### src/rtl/bo_pkg.sv
// Shared encodings for the bloco_operativo datapath: operand selects, ALU ops, default width.
package bo_pkg;

  localparam int unsigned WIDTH_DEF = 8;

  // Operand select codes; code 11 means constant 1 on port A and DATA_IN on port B.
  localparam logic [1:0] SEL_X   = 2'b00;
  localparam logic [1:0] SEL_H   = 2'b01;
  localparam logic [1:0] SEL_S   = 2'b10;
  localparam logic [1:0] SEL_ONE = 2'b11;
  localparam logic [1:0] SEL_IN  = 2'b11;

  typedef enum logic [1:0] {
    OP_ADD  = 2'b00,
    OP_SUB  = 2'b01,
    OP_PASS = 2'b10,
    OP_ZERO = 2'b11
  } alu_op_e;

endpackage

### src/rtl/bo_alu.sv
// Shared combinational ALU: operand muxes plus add/sub/pass/zero with carry/borrow flag.
module bo_alu
  import bo_pkg::*;
#(
  parameter int unsigned WIDTH = WIDTH_DEF
) (
  input  logic [WIDTH-1:0] x,
  input  logic [WIDTH-1:0] h,
  input  logic [WIDTH-1:0] s,
  input  logic [WIDTH-1:0] data_in,
  input  logic [1:0]       m0,
  input  logic [1:0]       m1,
  input  logic [1:0]       m2,
  output logic [WIDTH-1:0] result,
  output logic             c
);

  logic [WIDTH-1:0] op_a;
  logic [WIDTH-1:0] op_b;
  logic [WIDTH:0]   ext;

  always_comb begin
    op_a = '0;
    unique case (m0)
      SEL_X:   op_a = x;
      SEL_H:   op_a = h;
      SEL_S:   op_a = s;
      SEL_ONE: op_a = {{(WIDTH-1){1'b0}}, 1'b1};
      default: op_a = '0;
    endcase
  end

  always_comb begin
    op_b = '0;
    unique case (m1)
      SEL_X:   op_b = x;
      SEL_H:   op_b = h;
      SEL_S:   op_b = s;
      SEL_IN:  op_b = data_in;
      default: op_b = '0;
    endcase
  end

  // The extra top bit is the carry on add and the borrow (A < B) on subtract.
  always_comb begin
    ext = '0;
    unique case (alu_op_e'(m2))
      OP_ADD:  ext = {1'b0, op_a} + {1'b0, op_b};
      OP_SUB:  ext = {1'b0, op_a} - {1'b0, op_b};
      OP_PASS: ext = {1'b0, op_a};
      OP_ZERO: ext = '0;
      default: ext = '0;
    endcase
  end

  assign result = ext[WIDTH-1:0];
  assign c      = ext[WIDTH];

endmodule

### src/rtl/bloco_operativo.sv
// Operative block: X/H/S registers around a shared ALU, with ZERO, DONE and sticky OVF.
module bloco_operativo
  import bo_pkg::*;
#(
  parameter int unsigned WIDTH = WIDTH_DEF
) (
  input  logic             clk,
  input  logic             rst,
  input  logic [WIDTH-1:0] DATA_IN,
  input  logic             LX,
  input  logic             LH,
  input  logic             LS,
  input  logic             H,
  input  logic [1:0]       M0,
  input  logic [1:0]       M1,
  input  logic [1:0]       M2,
  output logic             ZERO,
  output logic [WIDTH-1:0] RESULT,
  output logic             DONE,
  output logic             OVF
);

  logic [WIDTH-1:0] x_q, x_d;
  logic [WIDTH-1:0] h_q, h_d;
  logic [WIDTH-1:0] s_q, s_d;
  logic             done_q;
  logic             ovf_q, ovf_d;
  logic [WIDTH-1:0] alu_res;
  logic             alu_c;
  logic             ovf_set;

  bo_alu #(
    .WIDTH(WIDTH)
  ) u_alu (
    .x      (x_q),
    .h      (h_q),
    .s      (s_q),
    .data_in(DATA_IN),
    .m0     (M0),
    .m1     (M1),
    .m2     (M2),
    .result (alu_res),
    .c      (alu_c)
  );

  // Flag only counts when the ALU result is actually captured somewhere.
  assign ovf_set = alu_c & (LS | (LH & H));

  always_comb begin
    x_d   = x_q;
    h_d   = h_q;
    s_d   = s_q;
    ovf_d = ovf_q;
    if (LX) x_d = DATA_IN;
    if (LH) h_d = H ? alu_res : DATA_IN;
    if (LS) s_d = alu_res;
    if (ovf_set) begin
      ovf_d = 1'b1;
    end else if (LX) begin
      ovf_d = 1'b0;
    end
  end

  always_ff @(posedge clk or negedge rst) begin
    if (!rst) begin
      x_q    <= '0;
      h_q    <= '0;
      s_q    <= '0;
      done_q <= 1'b0;
      ovf_q  <= 1'b0;
    end else begin
      x_q    <= x_d;
      h_q    <= h_d;
      s_q    <= s_d;
      done_q <= LS;
      ovf_q  <= ovf_d;
    end
  end

  // Decoded from the register, not the ALU, so no combinational path back to the FSM.
  assign ZERO   = (h_q == '0);
  assign RESULT = s_q;
  assign DONE   = done_q;
  assign OVF    = ovf_q;

endmodule

### config.mk
export PLATFORM = asap7
export DESIGN_NAME = bloco_operativo
export DESIGN_NICKNAME = d
export VERILOG_FILES = /design/src/rtl/bo_pkg.sv /design/src/rtl/bo_alu.sv /design/src/rtl/bloco_operativo.sv
export SDC_FILE = /design/constraint.sdc
export NUM_CORES = 1
export LEC_CHECK = 0
export ABC_AREA = 1
export BUFFER_PORTS_ARGS = -buffer_cell BUFx4_ASAP7_75t_R
export CORE_ASPECT_RATIO = 0.6
export CORE_MARGIN = 1.5
export CORE_UTILIZATION = 50
export CORNER = TC
export DETAILED_ROUTE_END_ITERATION = 10
export PLACE_DENSITY = 0.75
export SYNTH_ARGS = -nofsm -noshare
export SYNTH_HDL_FRONTEND = slang
export SYNTH_SLANG_ARGS = --single-unit
### constraint.sdc
# times in ps, capacitances in fF
create_clock -name clk -period 410 [get_ports clk]
set_input_delay 82 -clock clk [delete_from_list [all_inputs] [get_ports clk]]
set_output_delay 82 -clock clk [all_outputs]
set_load 1 [all_outputs]
# Word level (Yosys, flattened, before mapping)
# Index checks and enable logic that the tools add are counted.
[op_classes] add_sub_neg=2 eq_ne=9 reduce_logical=5 mux=6 bitwise=3
[ops] op="$pmux W8 S4" n=2
[ops] op="$pmux W9 S4" n=1
[ops] op="$eq A2 B2 Y1 const B" n=6
[ops] op="$add A8 B8 Y9" n=1
[ops] op="$sub A8 B8 Y9" n=1
[ops] op="$logic_not A8 Y1" n=1
[ops] op="$mux W8" n=1
[ops] op="$eq A2 B1 Y1 const B" n=3
[ops] op="$logic_not A2 Y1" n=3
[ops] op="$and A1 B1 Y1" n=2
[ops] op="$mux W1" n=2
[ops] op="$reduce_bool A2 Y1" n=1
[ops] op="$or A1 B1 Y1" n=1
[totals] output_inout_bits=11 regBits=26

# Longest topological paths before layout
# Gate-level depths: netlist (run 1).
[depth] word_depth=6 depth_mapped=19 ltp_nobuf=18

# Hierarchy
# From an unflattened synthesis (run 1), not the netlist that was laid out.
[hier_totals] cells_unflattened=345 area_unflattened_um2=42.195
[modules_own_cells] mod="bo_alu" cells_each=209 seq_area_each_um2=0.000 instances=1 area_per_inst_um2=22.351
[modules_own_cells] mod="bloco_operativo" cells_each=136 seq_area_each_um2=9.856 instances=1 area_per_inst_um2=19.843

# Worst setup path before layout (run 1)
# No wires, ideal clock.
[synth_path] kind="input-to-reg" startpoint="input M1[0]" endpoint="register h_q[7]" path_stages=17 path_slack_ps=-45.8 t_arrival_ps=433.2 n_path_buf=1 cell_sequence="BUFx6f -> NAND2x2 -> NOR2x1 -> NOR2x1 -> NAND2x2 -> INVx1 -> XOR2x2 -> FAx1 -> INVx1 -> FAx1 -> OAI21x1 -> AOI21x1 -> AOI21x1 -> AND2x2 -> OAI21x1 -> OAI21x1 -> NAND2x2"
[synth_between] elab_chain_len=5 word_cells_on_any_way=9
[synth_lines] element="start, declared" line="bloco_operativo.sv:15" text="input logic [1:0] M1,"
[synth_lines] element="$eq A2 B2 Y1, or another cell as far along" line="bo_alu.sv:35" text="unique case (m1)"
[synth_lines] element="$pmux W8 S4 *" line="bo_alu.sv:35"
[synth_lines] element="$sub A8 B8 Y9 or $add A8 B8 Y9 (tied branches)" line="bo_alu.sv:49, bo_alu.sv:48"
[synth_lines] element="$pmux W9 S4 *" line="bo_alu.sv:47" text="unique case (alu_op_e'(m2))"
[synth_lines] element="$mux W8 *" line="bloco_operativo.sv:55" text="if (LH) h_d = H ? alu_res : DATA_IN;"
[synth_lines] element="end signal, assigned" line="bloco_operativo.sv:67" text="h_q <= '0;"
[synth_lines] element="end signal, assigned" line="bloco_operativo.sv:73" text="h_q <= h_d;"
[synth_lines] element="end, declared" line="bloco_operativo.sv:24" text="logic [WIDTH-1:0] h_q, h_d;"
# Every way passes the cells marked *; elsewhere a longest branch is shown, timed or not.
# A chain may end at the register's enable or synchronous reset.

# Final worst setup path (run 1)
[layout_path] startpoint="register h_q[0]" endpoint="register h_q[6]"
[layout_between] elab_chain_len=4 word_cells_on_any_way=6
[layout_lines] element="$pmux W8 S4, on equally long branches" line="bo_alu.sv:24, bo_alu.sv:35"
[layout_lines] element="$sub A8 B8 Y9 or $add A8 B8 Y9 (tied branches)" line="bo_alu.sv:49, bo_alu.sv:48"
[layout_lines] element="$pmux W9 S4 *" line="bo_alu.sv:47"
[layout_lines] element="$mux W8 *" line="bloco_operativo.sv:55"
# Marks and branches as above.

==> results of run 1 <==
==> path summary, 6_finish.rpt <==
check / to / startpoint / slack, ps / cells past startpoint
worst max-delay path: h_q[6]$_DFFE_PN0P_ / h_q[0]$_DFFE_PN0P_ / 5 / 15
worst min-delay path: RESULT[2]$_DFFE_PN0P_ / rst / 24 / 1
worst max register to register: h_q[6]$_DFFE_PN0P_ / h_q[0]$_DFFE_PN0P_ / 5 / 15
worst min register to register: h_q[4]$_DFFE_PN0P_ / h_q[4]$_DFFE_PN0P_ / 70 / 1
max in group asynchronous: RESULT[4]$_DFFE_PN0P_ / rst / 353 / 1
min in group clk: DONE$_DFF_PN0_ / LS / 42 / 1
==> layer usage <==
layer	global-route usage, %	share of wire (%)	vias to the layer above
M4	2.23	12	20
M7	0	0	-
M5	0.996	2.1	0
M3	15.1	45	188
M6	0	0	0
M2	20.5	40	1801
M1	-	-	1321
==> critical path: cells and delay by family, from the launching register on <==
| family | cells | cell delay [ps] |
|---|---|---|
| DFF | 1 | 71 |
| adders and majority gates | 1 | 21 |
| xor gates and xnor gates | 1 | 36 |
| buffers and inverters | 1 | 23 |
| AOI/OAI and AO/OA | 7 | 135 |
| and+or+nand+nor | 5 | 99 |
==> logic make-up after synthesis <==
| logic type | share of synthesized area, % |
|---|---|
| compound gates | 24.9 |
| xor+xnor | 1.96 |
| fa+ha+maj | 1.29 |
| buf+inv | 10.8 |
| flops | 23.7 |
| other cells | 0.105 |
| simple gates | 37.2 |
==> timing repair <==
item / in CTS / in global routing
setup endpoints to repair: 5 / 7
endpoints found under the hold margin: 0 / 0
gates resized for setup: 1 / 6
setup buffers: 0 / 7
pin swaps: 4 / 22
==> sequential cells by signal, indices dropped and copies added, names as in the netlist <==
name    count
h_q         8
DONE        1
RESULT      8
x_q         8
OVF         1
==> through the flow <==
| stage | instance area [um2] | instances |
|---|---|---|
| finish | 52.6 | 513 |
| global route | 52.6 | 513 |
| CTS | 51.7 | 507 |
| detailed placement | 51.3 | 503 |
| global placement | 51.3 | 503 |
| floorplan | 42.9 | 374 |
==> layout make-up <==
| type | instances | area [um2] |
|---|---|---|
| multi-input cells | 246 | 27.4 |
| fillers | 444 | 26.8 |
| flip-flops and latches | 26 | 9.86 |
| repair buffers | 96 | 9.27 |
| inverters | 65 | 3.09 |
| tie cells | 26 | 1.14 |
| clock inverters | 1 | 0.0729 |
| well taps | 50 | 1.46 |
| clock buffers | 3 | 0.306 |
==> power by group <==
part           switching, mW  internal (mW)
Clock                 0.0248         0.0144
Sequential            0.0152         0.0798
Combinational          0.140          0.127
==> cell usage in the layout (no fill, tap or decap), types with 4 or more instances in the layout <==
cell type / netlist / final
OR3x1: 4 / 4
AO21x1: 26 / 26
OAI22x1: 4 / 4
NAND3x1: 5 / 5
INVx2: 5 / 6
NAND2x1: 20 / 20
AND2x2: 10 / 10
NOR3x1: 21 / 20
AND3x1: 9 / 9
BUFx6f: 1 / 7
DFFASRHQNx1: 26 / 26
BUFx4: 0 / 31
XOR2x2: 4 / 4
NAND2x2: 11 / 11
INVx1: 58 / 57
OAI21x1: 27 / 27
BUFx3: 1 / 59
OA21x2: 10 / 10
TIEHIx1: 1 / 26
NOR2x1: 57 / 56
NOR2x2: 4 / 5
AOI21x1: 14 / 14
==> results by group, run 1 <==
Outcome
  • Status: completed

Timing
  • WHS: approximately 24 ps
  • Worst setup margin: between 4 and 5 ps
  • Worst slew pin tran: 104 ps
  • Clk_skew: 3.12 ps
  • Setup tns final: 0 ps
  • RSZ-0062 raised after global routing: yes
  • Tcrit/Tclk final: between 90% and 100%
  • Slew Viols, Final: 0
  • Final hold vios: 0
  • Slew HR: between 60% and 70%
  • Highest achievable clock rate: between 2 and 2.5 GHz
  • Tmin final: 405 ps
  • Final setup violation count: 0

GRT
  • Largest net degree at the start of global routing: 27
  • First-pass GRT wire length: around 1.5 mm
  • Vias in the first global route: ~3.2k
  • Grt total ovfl: 0
  • Total GRT Usage: around 8.0%

Place
  • Post-DP HPWL: between 800 and 900 um
  • GPL Wtd Cong: around 0.55
  • Placement Setup Slack: -72.9 ps
  • Port Buffers: 30

Critical path
  • Crit-path max cell delay: just over 70 ps
  • Worst Path Max Fanout: 3
  • CP Cell Sequence: NOR3x1 -> NOR2x1 -> AO21x1 -> XOR2x2 -> FAx1 -> INVx1 -> AND2x2 -> OAI21x1 -> OAI21x1 -> NOR2x1 -> OAI21x1 -> OAI21x1 -> OAI21x1 -> NOR2x1 -> OAI21x1
  • CP max stage cell: DFFASRHQNx1
  • Crit end category: flip-flop
  • Arr. time, crit path: between 400 and 500 ps
  • WP data required: ~450 ps
  • CP dominant cell by count: OAI21x1
  • Crit Path Category: flip-flop to flip-flop
  • Critical Path Start Type: flip-flop

Synth
  • #FFs+latches synth: 26
  • Syn Inst Count: approximately 350
  • Ys flop type: DFFASRHQNx1
  • Post-synth ARST share: 100%
  • Main area contributors after synthesis: DFFASRHQNx1, NOR2x1, NOR3x1
  • Synthesized area: around 42 um2
  • Yosys top cell by area: DFFASRHQNx1
  • Synth top area share: approximately a quarter
  • Post-synthesis sequential area ratio: around a quarter
  • Post-synthesis cell type count: 39
  • Count leader, synth: INVx1
  • Commonest cells in the netlist: INVx1, NOR2x1, OAI21x1, AO21x1, DFFASRHQNx1
  • Synthesized area per cell: 0.119 um2
  • Synthesis Warnings: 1

CTS
  • TritonCTS buffer count: 3
  • Clock Tree Buf Depth: 2
  • Clock Sinks: 26
  • Root Buffer: BUFx4
  • CTS Hold Bufs: 0
  • CTS tree: done
  • Clock Pin Slew Worst Setup and Hold Paths: 29 ps
  • Clock Latency Late Sink: 57 ps
  • H-Tree Depth: 1

Cells and area
  • Area Growth Syn to Fin: 26.3%
  • Diode count: 0
  • Final Util: between 60% and 70%
  • Layout Nets: around 490
  • Share of layout cells above drive strength 1: 33.9%

Floorplan
  • Row count: 25
  • DIE WIDTH: between 10 and 15 um
  • CORE AREA: 79.5 um2
  • Starting Density: roughly 52%
  • Die area: 149 um2
  • Die height: a little over 10 um
  • I/O Pins: 31

Worst hold path
  • Worst min path class: input port to asynchronous set/reset pin

Routing
  • DRT iter0 DRCs: 50
  • DR vias: 3330
  • WL M4: ~110 um
  • Routed WL: roughly 940 um
  • DR pass1 iterations: 3
  • DR WL/cell: approximately 1.8 um
  • M3 wire len: between 400 and 500 um
  • DRC: 0
  • Detail Route Antenna Nets: 0
  • M2 wire length: 381 um
  • DR vias/cell: ~6.5

Power and ir drop
  • Leak: about 39 nW
  • Power density cells: about 7600 nW/um2
  • Total Power: between 0.4 and 0.5 mW
  • Max VDD drop: ~1.6 mV

Job
  • MaxCap Viol Count: 0
Power figures use the tool's default switching activity.
==> run 2: changes to the inputs <==
--- a/config.mk
+++ b/config.mk
@@ -5,13 +5,13 @@
 export SDC_FILE = /design/constraint.sdc
 export NUM_CORES = 1
 export LEC_CHECK = 0
-export ABC_AREA = 1
 export BUFFER_PORTS_ARGS = -buffer_cell BUFx4_ASAP7_75t_R
 export CORE_ASPECT_RATIO = 0.6
 export CORE_MARGIN = 1.5
 export CORE_UTILIZATION = 50
 export CORNER = TC
 export DETAILED_ROUTE_END_ITERATION = 10
+export GPL_ROUTABILITY_DRIVEN = 0
 export PLACE_DENSITY = 0.75
 export SYNTH_ARGS = -nofsm -noshare
 export SYNTH_HDL_FRONTEND = slang
==> results by group, run 2 <==
Cells and area
  • Layout Nets: roughly 420
  • Seq. cell area: just under 10 um2
  • Multi-input gate area: between 20 and 30 um2
  • Cell Count, Final, Fillers Out: approximately 440
  • Area Growth Syn to Fin: 24.7%
  • Layout fillers: around 400
  • Diode count: 0
  • Share of layout cells above drive strength 1: between 50% and 60%
  • Most frequent cells in the layout: BUFx3, AND2x2, BUFx4, INVx1
  • Leading cell type in the layout, fill and taps excluded: BUFx3

Synth
  • Post-synthesis cell type count: 46
  • Count leader, synth: AND2x2
  • Synthesis Warnings: 1
  • Main area contributors after synthesis: DFFASRHQNx1, AND2x2, OA21x2
  • Ys flop type: DFFASRHQNx1
  • Yosys top cell by area: DFFASRHQNx1
  • #FFs+latches synth: 26
  • Commonest cells in the netlist: AND2x2, INVx1, DFFASRHQNx1, NAND2x1
  • Synthesized area: around 39 um2
  • Post-synth ARST share: 100%
  • Synth top area share: 25.6%
  • Post-synthesis sequential area ratio: about 26%
  • Synthesized area per cell: about 0.13 um2
  • Syn Inst Count: 300

Routing
  • Detail Route Antenna Nets: 0
  • DRT iter0 DRCs: 50
  • DR vias: 3202
  • DR pass1 iterations: 3
  • Routed WL: 943 um
  • DR WL/cell: 2.12 um
  • DRC: 0
  • DR vias/cell: approximately 7

Power and ir drop
  • Clk pwr share: 11.9%
  • Internal: 0.241 mW
  • Leak: ~36 nW
  • Max VDD drop: 3.84 mV
  • Power density cells: between 8000 and 9000 nW/um2
  • Psw: roughly 0.15 mW
  • Comb pwr share: between 60 and 70%
  • Total Power: 0.393 mW
  • Switching Share: 38.6%
  • Power share of the sequential group: 23.8%

Critical path
  • Crit end category: flip-flop
  • Reg2Reg Launch Point: RESULT[0]$_DFFE_PN0P_
  • Arr. time, crit path: 470 ps
  • Crit Path Category: flip-flop to flip-flop
  • WP data required: 452 ps
  • Reg2reg end: h_q[3]$_DFFE_PN0P_
  • Critical Path Start Type: flip-flop
  • Flop2flop setup slack: -18 ps
  • Worst Path Max Fanout: 2
  • R2R cell count: 14

Floorplan
  • Starting Density: between 50% and 60%
  • Die height: a little under 10 um
  • I/O Pins: 31
  • CORE AREA: 73.1 um2
  • Row count: 24
  • Die area: between 100 and 150 um2
  • DIE WIDTH: 14.3 um

GRT
  • Largest net degree at the start of global routing: 27
  • First-pass GRT wire length: about 1.5 mm
  • Vias in the first global route: 2921
  • Total GRT Usage: approximately 8.1%
  • Grt total ovfl: 0

Timing
  • Slew Viols, Final: 0
  • Tcrit/Tclk final: 104%
  • RSZ-0062 raised after global routing: yes
  • Worst slew pin tran: between 70 and 80 ps
  • Worst setup margin: -18.3 ps
  • Final hold vios: 0
  • Highest achievable clock rate: 2.33 GHz
  • Slew HR: around three quarters
  • WHS: ~32 ps
  • Tmin final: between 400 and 500 ps
  • Clk_skew: between 3 and 4 ps
  • Final setup violation count: 8

CTS
  • Clock Pin Slew Worst Setup and Hold Paths: 30 ps
  • Clock Latency Late Sink: 56 ps
  • H-Tree Depth: 1
  • Root Buffer: BUFx4
  • TritonCTS buffer count: 3
  • Clock Sinks: 26
  • CTS tree: done
  • Clock Tree Buf Depth: 2

Place
  • Post-DP HPWL: 766 um
  • Post-Place Cells: 437
  • Placement Setup Slack: -72.3 ps
  • Port Buffers: 30

Outcome
  • Status: complete, but fails checks
  • Failing checks: setup timing

Worst hold path
  • Worst min path class: input port to asynchronous set/reset pin

Job
  • MaxCap Viol Count: 0
## run 2: logic make-up (layout without fill, tap and decap cells)
group | Yosys count | count (layout) | share of synthesized area, %
AO/OA/AOI/OAI | 109 | 109 | 35.4
AND/OR/NAND/NOR | 100 | 100 | 23.7
buffers and inverters | 47 | 118 | 7.98
flip-flops | 26 | 26 | 25.6
XOR/XNOR | 14 | 14 | 5.90
adder cells (fa/ha/maj) | 3 | 3 | 1.40
other | 1 | 26 | 0.113
## run 2: timing repair
item | CTS | global route
gates cloned | 0 | 1
setup buffers | 2 | 0
pin swaps | 6 | 5
endpoints found under the setup margin | 9 | 11
hold buffers | 0 | 0
resized for setup | 1 | 3
## run 2: per-layer routing
layer  routed length [um]  vias to the layer above  part of all wire [%]  global-route usage, %
M1                      -                     1208                     -                      -
M2                    366                     1771                    39                   20.1
M3                    443                      212                    47                   16.0
M4                    124                       11                    13                   2.36
M5                      8                        0                  0.85                  0.644
M6                      0                        0                     0                      0
M7                      0                        -                     0                      0
## run 2: area by class of cell
type	instances	share of cell area, %
clock buffer	4	1.00
inverter	33	3.09
multi-input combinational	226	53.4
sequential	26	20.5
tap	48	2.91
tie	26	2.37
timing repair buffer	81	16.7
## run 2: worst max path at each step
stage                                     start                  to  slack, ps  cells past startpoint
after floorplan                           M1[1]  h_q[3]$_DFFE_PN0P_        -65                     15
after global placement                    M1[1]  h_q[6]$_DFFE_PN0P_        -67                     13
after detailed placement                  M1[1]  h_q[3]$_DFFE_PN0P_        -72                     15
after CTS                 RESULT[0]$_DFFE_PN0P_  h_q[5]$_DFFE_PN0P_        -16                     14
after global routing      RESULT[0]$_DFFE_PN0P_  h_q[3]$_DFFE_PN0P_        -30                     14
final                     RESULT[0]$_DFFE_PN0P_  h_q[3]$_DFFE_PN0P_        -18                     14
## run 2: power by group through the flow
| stage | registers [mW] | clock network [mW] | logic (mW) |
|---|---|---|---|
| floorplan | 0.0956 | 0 | 0.179 |
| global placement | 0.0957 | 0 | 0.246 |
| detailed placement | 0.0958 | 0 | 0.249 |
| CTS | 0.0938 | 0.0470 | 0.251 |
| global route | 0.0944 | 0.0493 | 0.262 |
| finish | 0.0937 | 0.0468 | 0.253 |
## run 2: critical path, cell delays in order, from the launching register on
cell         delay (ps)
DFFASRHQNx1          68
NAND2x1              14
OA211x2              29
OR2x2                20
AND2x2               20
XNOR2x2              36
FAx1                 28
INVx1                21
FAx1                 32
XOR2x2               30
XNOR2x2              34
OA22x2               28
NAND2x1              10
OA211x2              27
AO21x1               16
## run 2: stage by stage
stage	utilization, %	TNS [ps]	cell area, um2
floorplan	-	-277	39.8
global placement	64.4	-708	47.1
detailed placement	64.4	-765	47.1
CTS	65.5	-91.4	47.9
global route	65.7	-199	48.1
finish	65.7	-94.6	48.1
